$ cat src/rtl/cpu_types_pkg.sv
// cpu_types_pkg: shared datapath types plus icache frame, address-split and FSM state types
package cpu_types_pkg;
  typedef logic [31:0] word_t;
  localparam int ICACHE_SETS = 16;
  localparam int ICACHE_IDX_W = 4;
  localparam int ICACHE_TAG_W = 32 - ICACHE_IDX_W - 2;
  typedef struct packed {
    logic [ICACHE_TAG_W-1:0] tag;
    logic [ICACHE_IDX_W-1:0] idx;
    logic [1:0] bytoff;
  } icachef_t;
  typedef struct packed {
    logic valid;
    logic [ICACHE_TAG_W-1:0] tag;
    word_t data;
  } icache_frame_t;
  typedef enum logic {IDLE, FETCH} icache_state_t;
endpackage

$ cat src/rtl/icache_if.sv
// icache_if: fetch-port and memory-port signals between datapath, icache and memory controller
// imemREN/imemaddr: fetch request; ihit/imemload: fetch response
// iREN/iaddr: memory read request; iwait/iload: memory response
interface icache_if;
  import cpu_types_pkg::*;
  logic imemREN;
  word_t imemaddr;
  logic ihit;
  word_t imemload;
  logic iREN;
  word_t iaddr;
  logic iwait;
  word_t iload;
  modport slave (input imemREN, imemaddr, iwait, iload, output ihit, imemload, iREN, iaddr);
  modport master (output imemREN, imemaddr, iwait, iload, input ihit, imemload, iREN, iaddr);
endinterface

$ cat src/rtl/icache_frames.sv
// icache_frames: direct-mapped frame array, combinational read by index, synchronous fill write
// CLK/RST: clock and synchronous clear; rd_*: lookup port; we/wr_*: fill port
module icache_frames
  import cpu_types_pkg::*;
#(
  parameter int SETS = 16,
  localparam int IDX_W = $clog2(SETS),
  localparam int TAG_W = 30 - IDX_W
) (
  input  logic             CLK,
  input  logic             RST,
  input  logic [IDX_W-1:0] rd_idx,
  output logic             rd_valid,
  output logic [TAG_W-1:0] rd_tag,
  output word_t            rd_data,
  input  logic             we,
  input  logic [IDX_W-1:0] wr_idx,
  input  logic [TAG_W-1:0] wr_tag,
  input  word_t            wr_data
);
  typedef struct packed {
    logic valid;
    logic [TAG_W-1:0] tag;
    word_t data;
  } frame_t;
  frame_t frames_q [SETS];
  frame_t frames_d [SETS];
  always_comb begin
    frames_d = frames_q;
    if (we) frames_d[wr_idx] = '{valid: 1'b1, tag: wr_tag, data: wr_data};
    rd_valid = frames_q[rd_idx].valid;
    rd_tag = frames_q[rd_idx].tag;
    rd_data = frames_q[rd_idx].data;
  end
  always_ff @(posedge CLK) begin
    if (RST) frames_q <= '{default: '0};
    else frames_q <= frames_d;
  end
endmodule

$ cat src/rtl/icache.sv
// icache: direct-mapped one-word-block instruction cache with single-word miss fill
// CLK/RST: clock and synchronous active-high reset; bus: fetch and memory handshake
// hit_count: saturating count of ihit cycles; miss_count: saturating count of fills started
module icache
  import cpu_types_pkg::*;
#(
  parameter int SETS = 16,
  parameter int CNT_W = 32
) (
  input  logic             CLK,
  input  logic             RST,
  icache_if.slave          bus,
  output logic [CNT_W-1:0] hit_count,
  output logic [CNT_W-1:0] miss_count
);
  localparam int IDX_W = $clog2(SETS);
  localparam int TAG_W = 30 - IDX_W;
  icache_state_t state_q, state_d;
  word_t miss_addr_q, miss_addr_d;
  logic [CNT_W-1:0] hit_q, hit_d, miss_q, miss_d;
  logic rd_valid, hit, miss, fill;
  logic [TAG_W-1:0] rd_tag;
  word_t rd_data;
  logic unused_bytoff;
  assign unused_bytoff = ^bus.imemaddr[1:0];
  icache_frames #(.SETS(SETS)) u_frames (
    .CLK     (CLK),
    .RST     (RST),
    .rd_idx  (bus.imemaddr[IDX_W+1:2]),
    .rd_valid(rd_valid),
    .rd_tag  (rd_tag),
    .rd_data (rd_data),
    .we      (fill),
    .wr_idx  (miss_addr_q[IDX_W+1:2]),
    .wr_tag  (miss_addr_q[31:IDX_W+2]),
    .wr_data (bus.iload)
  );
  always_comb begin
    hit = state_q == IDLE && bus.imemREN && rd_valid && rd_tag == bus.imemaddr[31:IDX_W+2];
    miss = state_q == IDLE && bus.imemREN && !hit;
    fill = state_q == FETCH && !bus.iwait;
    state_d = miss ? FETCH : fill ? IDLE : state_q;
    miss_addr_d = miss ? {bus.imemaddr[31:2], 2'b00} : miss_addr_q;
    hit_d = hit_q + CNT_W'(hit && !(&hit_q));
    miss_d = miss_q + CNT_W'(miss && !(&miss_q));
    bus.ihit = hit;
    bus.imemload = hit ? rd_data : '0;
    bus.iREN = state_q == FETCH;
    bus.iaddr = state_q == FETCH ? miss_addr_q : '0;
  end
  always_ff @(posedge CLK) begin
    if (RST) begin
      state_q <= IDLE;
      miss_addr_q <= '0;
      hit_q <= '0;
      miss_q <= '0;
    end else begin
      state_q <= state_d;
      miss_addr_q <= miss_addr_d;
      hit_q <= hit_d;
      miss_q <= miss_d;
    end
  end
  assign hit_count = hit_q;
  assign miss_count = miss_q;
endmodule

$ cat src/flat_wrapper.sv
// flat-port wrapper written by rule: the top's interface ports become plain ports
module icache_flat import cpu_types_pkg::*;
#(
  parameter int SETS = 16,
  parameter int CNT_W = 32
)
  (CLK, RST, hit_count, miss_count, bus_imemREN, bus_imemaddr, bus_iwait, bus_iload, bus_ihit, bus_imemload, bus_iREN, bus_iaddr);
  icache_if bus_i ();
  input  logic CLK;
  input  logic RST;
  output logic [CNT_W-1:0] hit_count;
  output logic [CNT_W-1:0] miss_count;
  input wire logic [$bits(bus_i.imemREN)-1:0] bus_imemREN;
  input wire logic [$bits(bus_i.imemaddr)-1:0] bus_imemaddr;
  input wire logic [$bits(bus_i.iwait)-1:0] bus_iwait;
  input wire logic [$bits(bus_i.iload)-1:0] bus_iload;
  output wire logic [$bits(bus_i.ihit)-1:0] bus_ihit;
  output wire logic [$bits(bus_i.imemload)-1:0] bus_imemload;
  output wire logic [$bits(bus_i.iREN)-1:0] bus_iREN;
  output wire logic [$bits(bus_i.iaddr)-1:0] bus_iaddr;
  assign bus_i.imemREN = bus_imemREN;
  assign bus_i.imemaddr = bus_imemaddr;
  assign bus_i.iwait = bus_iwait;
  assign bus_i.iload = bus_iload;
  assign bus_ihit = bus_i.ihit;
  assign bus_imemload = bus_i.imemload;
  assign bus_iREN = bus_i.iREN;
  assign bus_iaddr = bus_i.iaddr;
  icache #(.SETS(SETS), .CNT_W(CNT_W)) u_core (.CLK(CLK), .RST(RST), .bus(bus_i), .hit_count(hit_count), .miss_count(miss_count));
endmodule
$ cat config.mk
export PLATFORM = asap7
export DESIGN_NAME = icache_flat
export DESIGN_NICKNAME = d
export VERILOG_FILES = /design/src/rtl/cpu_types_pkg.sv /design/src/rtl/icache_if.sv /design/src/rtl/icache_frames.sv /design/src/rtl/icache.sv /design/src/flat_wrapper.sv
export SDC_FILE = /design/constraint.sdc
export NUM_CORES = 2
export LEC_CHECK = 0
export ABC_AREA = 1
export BUFFER_PORTS_ARGS = -buffer_cell BUFx4_ASAP7_75t_R
export CORE_MARGIN = 1
export CORE_UTILIZATION = 31
export CORNER = TC
export DETAILED_ROUTE_END_ITERATION = 10
export SLEW_MARGIN = 20
export SYNTH_ARGS = -nofsm -noshare
export SYNTH_HDL_FRONTEND = slang
export SYNTH_SLANG_ARGS = --single-unit
export TNS_END_PERCENT = 100
$ cat constraint.sdc
# times in ps, capacitances in fF
create_clock -name CLK -period 620 [get_ports CLK]
set_input_delay 31 -clock CLK [delete_from_list [all_inputs] [get_ports CLK]]
set_output_delay 31 -clock CLK [all_outputs]
set_load 0.5 [all_outputs]
==> metrics.cfg <==
[grt]
grt_pass1_vias = 51200
grt_use_total_pct = 8.81
grt_pass1_wl_um = 30900
grt_max_degree = 152
overflow = 0

[timing]
rsz0062_at_grt = no
setup_ws_ps = 27.4
max_freq_ghz = 1.69
period_needed_ps = 593
period_share_pct = 95.6
relSlewSlack_pct = 6.25
worst_clock_skew_ps = 12.0
hold_viol = 0
worst_pin_slew_ps = 300
slew_viol_final = 0
setup_viol = 0
whs_ps = 16.0
fin_setup_tns_ps = 0

[route]
drt_wl_total_um = 21200
detail-route-antenna-nets = 0
via_per_inst = 8.11
drtPass1Iterations = 4
drc = 0
drtIter0Drc = 1414
wl_per_cell_um = 2.96
vias = 58000

[clocking]
path_clk_slew_ps = 18
htreeDepth = 2
clkSinkCount = 1039
ctsResizeCount = 0
cts_hold_buf = 57
cts_tree = done
clk_path_buf_depth = 3
numCtsBuffers = 55
insertion_delay_ps = 100
postCtsSetupBuffers = 0
root_buffer = BUFx16f

[synthesis]
synthDistinctLibCells = 36
yosys.area_share.simple_pct = 17.4
synthFlopType = DFFHQNx1
synth_fa_ha_area_share_pct = 0
yosys.area_share.xor_xnor_pct = 0.319
async_flop_share_pct = 0
yosysWarningCount = 1
synth_top_area_share_pct = 37.6
yosysSeqAreaShare_pct = 37.6
ys_ff_latch = 1039
synth-compound-area-share_pct = 33.4
synth_top_cell_by_area = DFFHQNx1
syn_area_um2 = 805
syn_inst = 6723
avgSynthCellArea_um2 = 0.120
ys_top_cells_by_area = DFFHQNx1 (38%), NAND2x1 (11%), OA211x2 (11%), AO21x1 (8.5%), AOI21x1 (8.2%)
synth_comb_area_leader = compound AO/OA/AOI/OAI gates

[power]
ir_worst_vdd_v = 0.00300
comb_power_share_pct = 11.3
p_int_uw = 3220
switching_share_pct = 25.0
finalPower_uw = 4290
pwr-share-seq_pct = 48.0
power.leakage_uw = 0.796
p_clk_share_pct = 40.7
switchingPower_uw = 1070
power.density_mw_per_mm2 = 5060

[worst_setup_path]
crit_arrival_ps = 562
crit_cells = 18
slowest_delay_ps = 50
crit_chain = BUFx8, BUFx10, BUFx3, OA21x2, NAND2x1, NAND2x1, INVx1, NOR2x1, OAI21x1, NAND2x1, NAND2x1, NOR2x1, NAND2x1, NOR2x1, AND2x2, BUFx6f, OA21x2, BUFx4
crit_top_cell = NAND2x1
critPathCapture = bus_imemload[15]
crit_type = input pin to primary output
r2r_slack_ps = 128
startpoint_type = input pin
timing.rr.start = u_core.u_frames.frames_q[160]
critPathTopFamily = buffers and inverters
r2r-end = u_core.hit_count[26]
reg2reg_depth = 19
cp_num_buf_inv = 6
endpoint_kind = primary output
cp_slowest_cell = BUFx3
crit_path_start = bus_imemaddr[3]
crit_fanout = 40
critPathRequiredTime_ps = 589

[place]
port_buffers = 193
routabilityCongestion = 0.546
place_ws_ps = 40.7
dpl.hpwl_um = 11900

[layout]
final_core_util_pct = 32.8
drive_gt1_share_pct = 23.3
n_fill_cell = 11600
area_growth_pct = 5.28
nets = 6609
antenna_cells = 0

[outcome]
status = finished clean

[die]
die_w_um = 53.0
fp.coreArea_mm2 = 0.00258
io_pins = 198
initial_utilization_pct = 31.2
die_h_um = 53.0
die_area_mm2 = 0.00281
row_count = 188

[hold_path]
min_path_type = input pin to flip-flop

[job]
cap_violations = 0

[placed cells by master, fill, tap and decap left out, types with 95 or more instances in the layout]
cell | synthesis | routed
BUFx4 | 2 | 189
DFFHQNx1 | 1039 | 1038
OA211x2 | 729 | 729
AO21x1 | 786 | 786
AOI21x1 | 564 | 564
AND2x2 | 95 | 95
NAND2x1 | 999 | 999
OA21x2 | 181 | 181
INVx1 | 982 | 977
NOR2x1 | 263 | 263
OAI21x1 | 239 | 239
[worst reg2reg max path, stage by stage (launching register included)]
cell and delay, ps:
DFFHQNx1 57, AND2x2 25, INVx1 10, AOI21x1 11
AOI21x1 21, INVx1 16, NOR2x1 15, OAI21x1 24
NAND2x1 31, NOR2x1 18, NAND2x1 17, NOR2x1 12
NAND2x1 20, NOR2x1 34, NAND2x2 40, NOR2x2 28
NAND2x2 26, NOR2x1 28, AND2x2 29, NOR2x1 11
[cell families after synthesis]
| group | Yosys count |
|---|---|
| buffers and inverters | 1610 |
| XOR/XNOR | 16 |
| AND/OR/NAND/NOR | 1542 |
| AO/OA/AOI/OAI | 2515 |
| other | 1 |
| flip-flops | 1039 |
[flip-flops by register name (all words and copies together), names as in the netlist]
signal and count:
u_core.miss_count 32, u_core.bus.iREN 1, u_core.miss_addr_q 30, u_core.u_frames.frames_q 944
u_core.hit_count 32
[synthesized netlist by cell type (2+ instances only)]
cell type,instances
AOI211x1,15
NAND3x1,31
NAND3x2,3
OR2x2,12
BUFx5,2
AND2x2,95
AND4x1,13
DFFHQNx1,1039
NOR3x1,18
NAND2x2,2
INVx1,982
NOR2x1,263
OR4x1,9
BUFx2,545
OR3x1,37
AND5x1,4
AO21x1,786
OA21x2,181
OAI21x1,239
BUFx4f,10
AOI21x1,564
BUFx6f,15
AND3x1,53
OA211x2,729
BUFx4,2
BUFx3,50
NAND2x1,999
XOR2x2,16
INVx2,2
[worst min-delay path by stage]
stage / to / start / slack (ps) / cells after the start
2_1_floorplan: u_core.u_frames.frames_q[103] / u_core.u_frames.frames_q[103] / 50 / 1
3_3_place_gp: u_core.u_frames.frames_q[160] / u_core.u_frames.frames_q[160] / 51 / 1
3_5_place_dp: u_core.u_frames.frames_q[111] / u_core.u_frames.frames_q[111] / 52 / 1
4_1_cts: u_core.miss_addr_q[18] / bus_imemaddr[18] / 0.2 / 5
5_1_grt: u_core.miss_addr_q[18] / bus_imemaddr[18] / 10 / 5
6_report: u_core.miss_addr_q[18] / bus_imemaddr[18] / 16 / 5
[metal layers]
layer / up-vias / global-route usage (%) / routed length (µm)
M6: 0 / 0 / 0
M5: 0 / 1.49 / 502
M1: 21700 / - / -
M3: 3360 / 18.2 / 10300
M7: - / 0 / 0
M2: 32600 / 21.6 / 8440
M4: 302 / 1.36 / 1940
[stage by stage]
stage / cell area [µm²] / std cells
after global routing: 848 / 7148
after global placement: 810 / 6984
final: 848 / 7148
after floorplan: 805 / 6724
after CTS: 844 / 7139
after detailed placement: 810 / 6984
[final cells by class]
class                           instances  area, µm²  area share (%)
Sequential cell                      1039        303            35.7
Clock buffer                           86       28.2            3.33
Timing Repair Buffer                  384       43.6            5.15
Clock inverter                         12       1.56           0.184
Inverter                              986       43.7            5.15
Multi-Input combinational cell       4073        411            48.5
Tie cell                                2     0.0875          0.0103
Tap cell                              566       16.5            1.95
[power groups by stage]
stage / clock network (µW) / logic [µW] / registers (µW)
floorplan: 0 / 435 / 2100
global placement: 0 / 472 / 2130
detailed placement: 0 / 474 / 2130
CTS: 1760 / 482 / 2060
global route: 1810 / 507 / 2060
finish: 1750 / 485 / 2060
Power figures use the tool's default switching activity.
